$ cat src/rtl/hl_byte_sequencer.sv
`default_nettype none
// ============================================================================
// Module   : hl_byte_sequencer
// Purpose  : Serializes a 16-bit word (2*BYTE_W) into two BYTE_W bytes over a
//            valid/ready byte stream. The module drives the high/low byte mux
//            select and holds the word stable while each byte is accepted.
//            After the second byte, an optional idle gap of GAP_CYCLES cycles
//            can be inserted before the next word is accepted.
// Revision : 1.0 - initial release
// ----------------------------------------------------------------------------
// Ports
//   clk       in   rising-edge clock
//   rst_n     in   asynchronous active-low reset
//   in_word   in   word to serialize (2*BYTE_W)
//   in_vld    in   producer has a word
//   in_rdy    out  block can accept a word (registered, high only in IDLE)
//   mux_sel   out  0 = low byte selected, 1 = high byte selected
//   out_data  out  selected byte of the held word (BYTE_W)
//   out_vld   out  out_data valid
//   out_rdy   in   consumer accepts the byte
//   busy      out  any state other than IDLE
//   word_cnt  out  fully sent words, wraps 255 -> 0
// Build option
//   HL_SEQ_MSB_FIRST_EN : when defined, the high byte is sent first, and
//                         mux_sel resets to 1 and idles at 1.
// ============================================================================
module hl_byte_sequencer #(
    parameter int BYTE_W     = 8,
    parameter int GAP_CYCLES = 0
) (
    input  logic                clk,
    input  logic                rst_n,
    input  logic [2*BYTE_W-1:0] in_word,
    input  logic                in_vld,
    output logic                in_rdy,
    output logic                mux_sel,
    output logic [BYTE_W-1:0]   out_data,
    output logic                out_vld,
    input  logic                out_rdy,
    output logic                busy,
    output logic [7:0]          word_cnt
);

    typedef enum logic [1:0] {
        S_IDLE   = 2'd0,
        S_SEND_L = 2'd1,
        S_SEND_H = 2'd2,
        S_GAP    = 2'd3
    } state_t;

    // The byte order is selected only by the order in which the two send states are visited.
`ifdef HL_SEQ_MSB_FIRST_EN
    localparam state_t c_FIRST_ST  = S_SEND_H;
    localparam state_t c_SECOND_ST = S_SEND_L;
`else
    localparam state_t c_FIRST_ST  = S_SEND_L;
    localparam state_t c_SECOND_ST = S_SEND_H;
`endif

    localparam bit         c_HAS_GAP  = (GAP_CYCLES > 0);
    localparam logic [7:0] c_GAP_LOAD = c_HAS_GAP ? 8'(GAP_CYCLES - 1) : 8'd0;

    state_t              r_state;
    state_t              w_next_state;
    logic [2*BYTE_W-1:0] r_held;
    logic                r_in_rdy;
    logic [7:0]          r_gap_cnt;
    logic [7:0]          w_gap_cnt_nxt;
    logic [7:0]          r_word_cnt;
    logic                w_capture;
    logic                w_word_done;

    // ------------------------------------------------------------------
    // Next-state logic
    // ------------------------------------------------------------------
    always_comb begin
        w_next_state  = r_state;
        w_gap_cnt_nxt = r_gap_cnt;
        w_capture     = 1'b0;
        w_word_done   = 1'b0;
        case (r_state)
            S_IDLE: begin
                // in_rdy is always high in IDLE, so in_vld alone completes the handshake.
                if (in_vld) begin
                    w_capture    = 1'b1;
                    w_next_state = c_FIRST_ST;
                end
            end
            S_SEND_L, S_SEND_H: begin
                if (out_rdy) begin
                    if (r_state == c_FIRST_ST) begin
                        w_next_state = c_SECOND_ST;
                    end else begin
                        w_word_done = 1'b1;
                        if (c_HAS_GAP) begin
                            w_next_state  = S_GAP;
                            w_gap_cnt_nxt = c_GAP_LOAD;
                        end else begin
                            w_next_state = S_IDLE;
                        end
                    end
                end
            end
            S_GAP: begin
                if (r_gap_cnt == 8'd0) begin
                    w_next_state = S_IDLE;
                end else begin
                    w_gap_cnt_nxt = r_gap_cnt - 8'd1;
                end
            end
            default: w_next_state = S_IDLE;
        endcase
    end

    // ------------------------------------------------------------------
    // State and datapath registers
    // ------------------------------------------------------------------
    always_ff @(posedge clk or negedge rst_n) begin
        if (!rst_n) begin
            r_state    <= S_IDLE;
            r_held     <= '0;
            r_in_rdy   <= 1'b1;
            r_gap_cnt  <= 8'd0;
            r_word_cnt <= 8'd0;
        end else begin
            r_state   <= w_next_state;
            r_gap_cnt <= w_gap_cnt_nxt;
            // in_rdy is computed from the next state, so it is a flop output with no
            // combinational path from in_vld or out_rdy.
            r_in_rdy  <= (w_next_state == S_IDLE);
            if (w_capture) begin
                r_held <= in_word;
            end
            if (w_word_done) begin
                r_word_cnt <= r_word_cnt + 8'd1;
            end
        end
    end

    // ------------------------------------------------------------------
    // Outputs: decoded only from registered state and the held word
    // ------------------------------------------------------------------
`ifdef HL_SEQ_MSB_FIRST_EN
    assign mux_sel = (r_state != S_SEND_L);
`else
    assign mux_sel = (r_state == S_SEND_H);
`endif

    assign out_data = mux_sel ? r_held[2*BYTE_W-1:BYTE_W] : r_held[BYTE_W-1:0];
    assign out_vld  = (r_state == S_SEND_L) || (r_state == S_SEND_H);
    assign busy     = (r_state != S_IDLE);
    assign in_rdy   = r_in_rdy;
    assign word_cnt = r_word_cnt;

endmodule
`default_nettype wire

$ cat config.mk
export PLATFORM = ihp-sg13g2
export DESIGN_NAME = hl_byte_sequencer
export DESIGN_NICKNAME = d
export VERILOG_FILES = /design/src/rtl/hl_byte_sequencer.sv
export SDC_FILE = /design/constraint.sdc
export NUM_CORES = 1
export LEC_CHECK = 0
export BUFFER_PORTS_ARGS = -buffer_cell sg13g2_buf_2
export CAP_MARGIN = 15
export CELL_PAD_IN_SITES_DETAIL_PLACEMENT = 1
export CELL_PAD_IN_SITES_GLOBAL_PLACEMENT = 1
export CORE_MARGIN = 22
export CORE_UTILIZATION = 44
export DETAILED_ROUTE_END_ITERATION = 16
export HOLD_SLACK_MARGIN = 0.15
export PLACE_DENSITY_LB_ADDON = 0.12
export SLEW_MARGIN = 25
export SYNTH_ARGS = -nofsm -noshare
export SYNTH_HDL_FRONTEND = slang
export SYNTH_SLANG_ARGS = --single-unit
$ cat constraint.sdc
create_clock -name clk -period 1.05 [get_ports clk]
set_input_delay 0.0525 -clock clk [delete_from_list [all_inputs] [get_ports clk]]
set_output_delay 0.0525 -clock clk [all_outputs]
set_load 0.03 [all_outputs]
==> results of run 1 <==
flip-flops by register name, summed over array words and instances (netlist names):
register   cells
r_held        16
r_gap_cnt      8
word_cnt       8
r_state        2
in_rdy         1
power groups by stage:
stage          clock, W  combinational (W)  sequential, W
5_1_grt        0.000714            0.00182        0.00261
6_report       0.000647            0.00170        0.00258
3_5_place_dp          0            0.00158        0.00261
3_3_place_gp          0            0.00157        0.00258
4_1_cts        0.000660            0.00168        0.00258
2_1_floorplan         0            0.00113        0.00262
kinds of logic (layout without fill, tap and decap cells):
kind of cell / Yosys count / in the layout / share of synthesized area
flops: 35 / 35 / 0.572
buf+inv: 12 / 98 / 0.0442
xor+xnor: 8 / 8 / 0.0388
simple gates: 42 / 42 / 0.135
compound gates: 11 / 11 / 0.0363
mux: 28 / 28 / 0.173
placed cells by master, fill, tap and decap left out, types with 3 or more instances in the layout:
| master | netlist | routed |
|---|---|---|
| and2_1 | 3 | 3 |
| xor2_1 | 3 | 3 |
| buf_1 | 0 | 15 |
| nor2_1 | 5 | 5 |
| nor4_1 | 3 | 3 |
| buf_2 | 0 | 36 |
| nand2_1 | 11 | 11 |
| xnor2_1 | 5 | 5 |
| dfrbpq_1 | 35 | 33 |
| nand4_1 | 3 | 3 |
| nor3_1 | 5 | 5 |
| dlygate4sd3_1 | 0 | 19 |
| inv_1 | 9 | 14 |
| o21ai_1 | 4 | 4 |
| mux2_2 | 6 | 6 |
| mux2_1 | 22 | 22 |
| a22oi_1 | 3 | 3 |
| buf_4 | 1 | 13 |
| a21oi_1 | 3 | 3 |
per-stage QoR:
step | instances | hold WS (ns) | total power (W)
finish | 222 | 0.285 | 0.00493
global route | 222 | 0.305 | 0.00514
CTS | 219 | 0.285 | 0.00492
detailed placement | 185 | 0.248 | 0.00419
global placement | 185 | 0.248 | 0.00415
floorplan | 136 | 0.150 | 0.00375
final cells by class:
type                       count  area (µm²)
clock buffer                   9         131
clock inverter                 5        27.2
fill                         415        2610
inverter                       9        49.0
multi-input combinational     89        1150
sequential                    35        1720
timing repair buffer          75         827
what timing repair did:
item	4_1_cts	5_1_grt
resized for setup	3	4
hold buffers	19	0
setup endpoints to repair	9	10
hold endpoints to repair	22	0
setup buffers	1	3
per-layer routing:
metal	up-vias	GRT usage
Metal1	676	-
Metal2	593	0.142
Metal3	10	0.0761
Metal4	0	0
Metal5	-	0
worst register-to-register path, stage delays in order (launching register included):
cell and delay (ns):
dfrbpq_2 0.22, buf_1 0.10, nand3b_1 0.15, nor4_1 0.18, mux2_1 0.20
final timing paths:
kind	startpoint	endpoint	slack [ns]	cells past startpoint
hold reg to reg	word_cnt[7]	word_cnt[7]	0.28	1
setup / recovery	r_state[0]	out_data[1]	0.07	4
setup reg to reg	r_state[0]	r_gap_cnt[4]	0.09	4
max in group asynchronous	rst_n	word_cnt[2]	0.33	3
hold / removal	word_cnt[7]	word_cnt[7]	0.28	1
min in group asynchronous	rst_n	r_held[11]	0.40	2
synth_stat cells (all sizes together):
| cell type | n |
|---|---|
| a21o | 1 |
| a21oi | 3 |
| a22oi | 3 |
| and2 | 3 |
| and4 | 1 |
| buf | 3 |
| dfrbpq | 35 |
| inv | 9 |
| mux2 | 28 |
| nand2 | 12 |
| nand2b | 1 |
| nand3 | 1 |
| nand3b | 1 |
| nand4 | 3 |
| nor2 | 6 |
| nor2b | 2 |
| nor3 | 5 |
| nor4 | 4 |
| o21ai | 4 |
| or2 | 1 |
| or4 | 2 |
| xnor2 | 5 |
| xor2 | 3 |
==> results_dict.tcl, run 1 <==
set metrics [dict create \
    power_frac_seq 0.523 \
    synth.top_cell.area_share 0.572 \
    clk_pin_slew_ns 0.04 \
    clock.fmax_mhz 1020 \
    syn_area_um2 3000 \
    cts_buffers 9 \
    rows 21 \
    antenna_found_initial 0 \
    initial_core_util 0.460 \
    dieArea_um2 16000 \
    endpoint_kind "output port" \
    avgSynthCellArea_um2 22.0 \
    fin_ws_ns 0.0695 \
    num-nets-final 239 \
    path_max_fanout 8 \
    tns_ns 0 \
    setup_violations 0 \
    slowest_stage "dfrbpq_2" \
    layout-drive-gt1-share 0.279 \
    yosysWarnings 1 \
    num_tap_cells 0 \
    yosysUniqueCellTypes 29 \
    critPathMaxStageDelay_ns 0.22 \
    finalWirelength_mm 5.90 \
    critPathArrivalTime_ns 0.93 \
    first_global_vias 1352 \
    fanout_violations 0 \
    hold_viol 0 \
    port_buffers 39 \
    wl_metal2_mm 3.53 \
    track_usage 0.0524 \
    synth_largest_area_cell "dfrbpq_1" \
    crit_chain "nand2b_2 > buf_8 > mux2_1 > buf_2" \
    worstSkewPairLatency_ns 0.22 \
    wl_per_cell_um 26.6 \
    grt_start_max_net_pins 9 \
    intPower_w 0.00359 \
    synth_nets 156 \
    cts_tree "built" \
    dr_wl_metal4_um 37 \
    slew_headroom 0.898 \
    areaGrowthSynthToFinish_pct 30.2 \
    antenna_cells 0 \
    hold_class "reg -> reg" \
    core_um2 6520 \
    first_pass_iters 4 \
    critPathTopFamily "flip-flops" \
    status "complete, no violations" \
    place_ws_ns 0.102 \
    io_pins 40 \
    worstSetupPathType "reg -> out" \
    place_area_um2 3370 \
    worst_slew_pin_slew_ns 0.257 \
    clock-root-buffer "buf_4" \
    cts_buffer_depth 2 \
    power_density_nw_per_um2 1260 \
    die_h_um 127 \
    clkPwrFrac 0.131 \
    netlist_instances 136 \
    via_count 1279 \
    rsz0062_at_grt "false" \
    power.net_switching_w 0.00134 \
    ys_seq_elements 35 \
    grt_first_pass_wirelength_mm 9.06 \
    wl_metal3_mm 2.34 \
    combPwrFrac 0.346 \
    start_kind "flip-flop" \
    htreeDepth 3 \
    switching_share 0.271 \
    cts_num_sinks 35 \
    drt-vias-per-instance 5.76 \
    netlist_top_cells_area "dfrbpq_1 57%, mux2_1 13%, mux2_2 4.0%" \
    ant_nets 0 \
    min_period_ns 0.980 \
    max_cap_violations 0 \
    yosysSeqAreaShare 0.572 \
    design_area_um2 3900 \
    required_ns 1.00 \
    utilization 0.599 \
    drc 0 \
    period_share 0.934 \
    fin_worst_skew_ns 0.00280 \
    top_layer "Metal4" \
    slew_violations 0 \
    p_leak_nw 169 \
    overflow 0 \
    place_hpwl_mm 4.41 \
    gp_congestion 0.494 \
    chipWidth_um 127 \
    dr.first_iter.drc_count 87 \
    vdd_ir_drop_max_mv 8.46 \
    cp.buffers_inverters 2 \
]
No activity file was read; power rests on OpenSTA's default activity.
==> inputs of run 2 (changes only) <==
Settings changed: ABC_AREA set to 1, BUFFER_PORTS_ARGS -buffer_cell sg13g2_buf_2 to not set, CORE_UTILIZATION 44 to 30, DONT_BUFFER_PORTS set to 1.
==> results_dict.tcl, run 2 <==
set metrics [dict create \
    netlist_instances 143 \
    tns_ns 0 \
    htreeDepth 3 \
    min_period_ns 1.01 \
    antenna_cells 0 \
    first_global_vias 1176 \
    mostFrequentLayoutCell "dfrbpq_1" \
    period_share 0.963 \
    max_cap_violations 0 \
    intPower_w 0.00300 \
    reg2reg_setup_slack_ns 0.09 \
    cts_buffers 9 \
    yosysSeqAreaShare 0.598 \
    grt_start_max_net_pins 36 \
    status "finished with violations" \
    hold_class "in -> reg" \
    clock.fmax_mhz 989 \
    wl_per_cell_um 28.3 \
    worstSetupPathType "reg -> out" \
    clock-root-buffer "buf_4" \
    syn_area_um2 2870 \
    clk_pin_slew_ns 0.05 \
    clkPwrFrac 0.164 \
    rsz0062_at_grt "true" \
    areaGrowthSynthToFinish_pct 25.0 \
    synth.most_common_cell "dfrbpq_1" \
    drc 0 \
    largest_reg_flops 16 \
    initial_core_util 0.312 \
    yosysUniqueCellTypes 23 \
    power.total_w 0.00402 \
    utilization 0.390 \
    port_buffers 0 \
    track_usage 0.0391 \
    slew_headroom 0.912 \
    core_um2 9210 \
    hold_viol 0 \
    rows 25 \
    cts_num_sinks 35 \
    synth_largest_area_cell "dfrbpq_1" \
    first_pass_iters 4 \
    power_density_nw_per_um2 1120 \
    num-nets-final 211 \
    switching_share 0.252 \
    vdd_ir_drop_max_mv 12.3 \
    cts_tree "built" \
    ys_seq_elements 35 \
    violations "max-fanout violations" \
    p_leak_nw 361 \
    final_cell_mix "33 x dfrbpq_1, 21 x inv_1, 19 x dlygate4sd3_1" \
    synth.top_cell.area_share 0.598 \
    num_tap_cells 0 \
    endpoint_kind "output port" \
    layout-drive-gt1-share 0.170 \
    grt_first_pass_wirelength_mm 8.13 \
    die_h_um 142 \
    cts_buffer_depth 2 \
    ant_nets 0 \
    power_frac_seq 0.599 \
    chipWidth_um 142 \
    critPathArrivalTime_ns 0.96 \
    fanout_violations 1 \
    io_pins 40 \
    setup_violations 0 \
    dr.first_iter.drc_count 31 \
    overflow 0 \
    ys.flop_type "dfrbpq_1" \
    top_register "r_held" \
    synth_common_cells "35 x dfrbpq_1, 24 x mux2_1, 17 x inv_1, 17 x nand2_1, 12 x nor2_1" \
    path_max_fanout 4 \
    drt-vias-per-instance 5.56 \
    place_hpwl_mm 4.08 \
    power.net_switching_w 0.00101 \
    fin_worst_skew_ns 0.00514 \
    synth_nets 163 \
    combPwrFrac 0.237 \
    worstSkewPairLatency_ns 0.22 \
    netlist_top_cells_area "dfrbpq_1 60%, mux2_1 15%, nand2_1 4.3%" \
    gp_congestion 0.498 \
    worst_slew_pin_slew_ns 0.220 \
    start_kind "flip-flop" \
    finalWirelength_mm 5.50 \
    avgSynthCellArea_um2 20.1 \
    via_count 1078 \
    dieArea_um2 20100 \
    antenna_found_initial 0 \
    required_ns 1.00 \
    slew_violations 0 \
    yosysWarnings 1 \
]
run 2: changes by cell type in the layout (fill, tap and decap cells not counted), sizes merged, moves of 4 or more:
cell / delta
nand2: +9
mux2: -4
nor4: -4
nor2: +7
buf: -36
nand3: +4
inv: +8
run 2: critical path, cell delays in order (launching register included):
cell and delay (ns):
dfrbpq_2 0.21, inv_2 0.03, nor2_2 0.09, buf_8 0.10, buf_1 0.08, mux2_2 0.23
run 2: path summary, 6_finish.rpt:
path | from | end | cells past startpoint
max | r_state[1] | out_data[1] | 5
min | in_vld | r_held[0] | 3
max reg2reg | r_state[1] | word_cnt[5] | 7
min reg2reg | r_gap_cnt[7] | r_gap_cnt[7] | 1
max in group asynchronous | rst_n | r_held[15] | 2
min in group asynchronous | rst_n | r_gap_cnt[5] | 2
run 2: layout make-up:
type,count,area (µm²)
flip-flops and latches,35,1720
repair buffers,39,552
fillers,615,5620
clock buffers,9,131
multi-input cells,89,1070
clock inverters,5,27.2
inverters,17,94.3
run 2: repair_timing:
item,4_1_cts,5_1_grt
endpoints found under the setup margin,7,15
hold buffers,18,2
setup buffers,0,4
gates resized for setup,11,7
pin swaps,0,4
endpoints found under the hold margin,61,35
run 2: routing by layer:
metal / vias up / wire, µm / global-route usage
Metal2: 484 / 3140 / 0.103
Metal5: - / 0 / 0
Metal4: 0 / 38 / 0
Metal1: 590 / - / -
Metal3: 4 / 2320 / 0.0592
run 2: kinds of logic after synthesis:
kind of cell,share of synthesized area
multiplexers,0.152
AND/OR/NAND/NOR,0.145
buffers and inverters,0.0380
XOR/XNOR,0.0405
flip-flops,0.598
AO/OA/AOI/OAI,0.0272
run 2: power groups by stage:
stage                     clock (W)  combinational, W  sequential, W
after floorplan                   0          0.000560        0.00249
after global placement            0          0.000822        0.00242
after detailed placement          0          0.000840        0.00243
after CTS                  0.000683          0.000930        0.00241
after global routing       0.000734           0.00104        0.00244
final                      0.000659          0.000955        0.00241
run 2: stage by stage:
stage	setup slack [ns]	instances	instance area [µm²]	hold WS [ns]
2_1_floorplan	0.0646	143	2870	0.150
3_3_place_gp	0.0852	156	2960	0.177
3_5_place_dp	0.0611	156	2960	0.177
4_1_cts	0.00153	188	3460	-0.0622
5_1_grt	-0.0287	194	3590	0.180
6_report	0.0387	194	3590	0.177
==> inputs of run 3 (changes only) <==
Settings changed: CELL_PAD_IN_SITES_DETAIL_PLACEMENT 1 to 0.
==> results_dict.tcl, run 3 (synthesized netlist as in run 2, its figures left out) <==
set metrics [dict create \
    r2r-start "r_gap_cnt[0]" \
    antenna_found_initial 0 \
    reg2reg_setup_slack_ns 0.08 \
    clock-root-buffer "buf_4" \
    dr.first_iter.drc_count 54 \
    wl_metal2_mm 2.91 \
    worst_slew_pin_slew_ns 0.221 \
    endpoint_kind "output port" \
    switching_share 0.250 \
    min-delay-start "in_vld" \
    mostFrequentLayoutCell "dfrbpq_1" \
    power_frac_seq 0.601 \
    via_count 1088 \
    grt_start_max_net_pins 36 \
    grt_first_pass_wirelength_mm 7.79 \
    antenna_cells 0 \
    ant_nets 0 \
    setup_violations 0 \
    intPower_w 0.00300 \
    num_tap_cells 0 \
    hold_class "in -> reg" \
    worstSkewPairLatency_ns 0.22 \
    cts_buffers 9 \
    critPathTopFamily "multiplexers" \
    largest_reg_flops 16 \
    status "finished with violations" \
    rows 25 \
    gp_congestion 0.498 \
    first_global_vias 1208 \
    dr_wl_metal4_um 5 \
    port_buffers 0 \
    tns_ns 0 \
    fin_worst_skew_ns 0.00337 \
    htreeDepth 3 \
    die_h_um 142 \
    core_um2 9210 \
    hold_path_end "r_held[8]" \
    clock.fmax_mhz 1010 \
    cp.buffers_inverters 3 \
    start_kind "flip-flop" \
    dieArea_um2 20100 \
    track_usage 0.0375 \
    initial_core_util 0.312 \
    wl_metal3_mm 2.30 \
    layout-drive-gt1-share 0.166 \
    drt-vias-per-instance 5.64 \
    worstSetupStartpoint "r_state[1]" \
    path_max_fanout 8 \
    final_cell_mix "33 x dfrbpq_1, 21 x inv_1, 19 x dlygate4sd3_1" \
    clk_pin_slew_ns 0.04 \
    chipWidth_um 142 \
    finalWirelength_mm 5.22 \
    worst_r2r_path_depth 6 \
    power.net_switching_w 0.00100 \
    crit_chain "inv_2 > nor2_2 > buf_8 > buf_16 > mux2_2" \
    critPathArrivalTime_ns 0.94 \
    drc 0 \
    p_leak_nw 378 \
    r2r_end "r_gap_cnt[6]" \
    slew_headroom 0.912 \
    max_cap_violations 0 \
    cts_tree "built" \
    fillers 565 \
    combPwrFrac 0.238 \
    clkPwrFrac 0.162 \
    worstSetupPathType "reg -> out" \
    wl_per_cell_um 27.0 \
    overflow 0 \
    critPathMaxStageDelay_ns 0.22 \
    cts_buffer_depth 2 \
    num-nets-final 210 \
    place_ws_ns 0.0664 \
    io_pins 40 \
    violations "max-fanout violations" \
    power_density_nw_per_um2 1120 \
    place_hpwl_mm 3.86 \
    fanout_violations 1 \
    hold_path_depth 3 \
    period_share 0.945 \
    hold_slack_ns 0.168 \
    slew_violations 0 \
    hold_viol 0 \
    vdd_ir_drop_max_mv 8.00 \
    top_register "r_held" \
    first_pass_iters 4 \
    areaGrowthSynthToFinish_pct 24.7 \
    min_period_ns 0.992 \
    slowest_stage "mux2_2" \
    cts_num_sinks 35 \
    fin_ws_ns 0.0581 \
    required_ns 1.00 \
]
==> run 3: changes by cell type in the layout (fill, tap and decap cells not counted), sizes merged <==
cell	before	now
buf	29	28
==> run 3: cell type report <==
cell class,count,area [µm²],share of cell area
flip-flops and latches,35,1720,0.480
multi-input cells,89,1070,0.298
repair buffers,38,543,0.152
clock buffers,9,131,0.0365
inverters,17,94.3,0.0264
clock inverters,5,27.2,0.00761
==> run 3: per-stage QoR <==
step                total power, W  utilization  std cells  cell area (µm²)
CTS                        0.00401        0.376        188             3460
detailed placement         0.00326        0.322        156             2960
finish                     0.00400        0.389        193             3580
floorplan                  0.00305            -        143             2870
global placement           0.00324        0.322        156             2960
global route               0.00419        0.389        193             3580
==> run 3: timing repair <==
item,in CTS,in global routing
endpoints found under the hold margin,61,35
endpoints found under the setup margin,7,8
setup buffers,0,3
pin swaps,0,4
hold buffers,18,2
gates resized for setup,11,6
==> run 3: worst min-delay path: cells and delay by family <==
kind,cells,cell delay [ns]
buffers and inverters,1,0.12
and+or+nand+nor,1,0.04
muxes,1,0.14
==> run 3: metal layers <==
| layer | vias up | global-route usage | part of all wire |
|---|---|---|---|
| Metal1 | 587 | - | - |
| Metal4 | 0 | 0 | 0.00096 |
| Metal2 | 497 | 0.0937 | 0.56 |
| Metal5 | - | 0 | 0 |
| Metal3 | 4 | 0.0604 | 0.44 |
==> run 3: worst max-delay path by stage <==
stage,end,slack (ns),cells after the start
global route,out_data[6],-0.003,5
CTS,out_data[6],0.01,5
finish,out_data[4],0.06,5
floorplan,word_cnt[6],0.06,5
global placement,r_gap_cnt[2],0.09,7
detailed placement,out_data[6],0.07,5
==> run 3: power groups by stage <==
stage	clock network (W)	registers (W)	logic, W
global route	0.000724	0.00243	0.00103
detailed placement	0	0.00243	0.000833
floorplan	0	0.00249	0.000560
finish	0.000648	0.00240	0.000952
CTS	0.000680	0.00241	0.000925
global placement	0	0.00242	0.000822
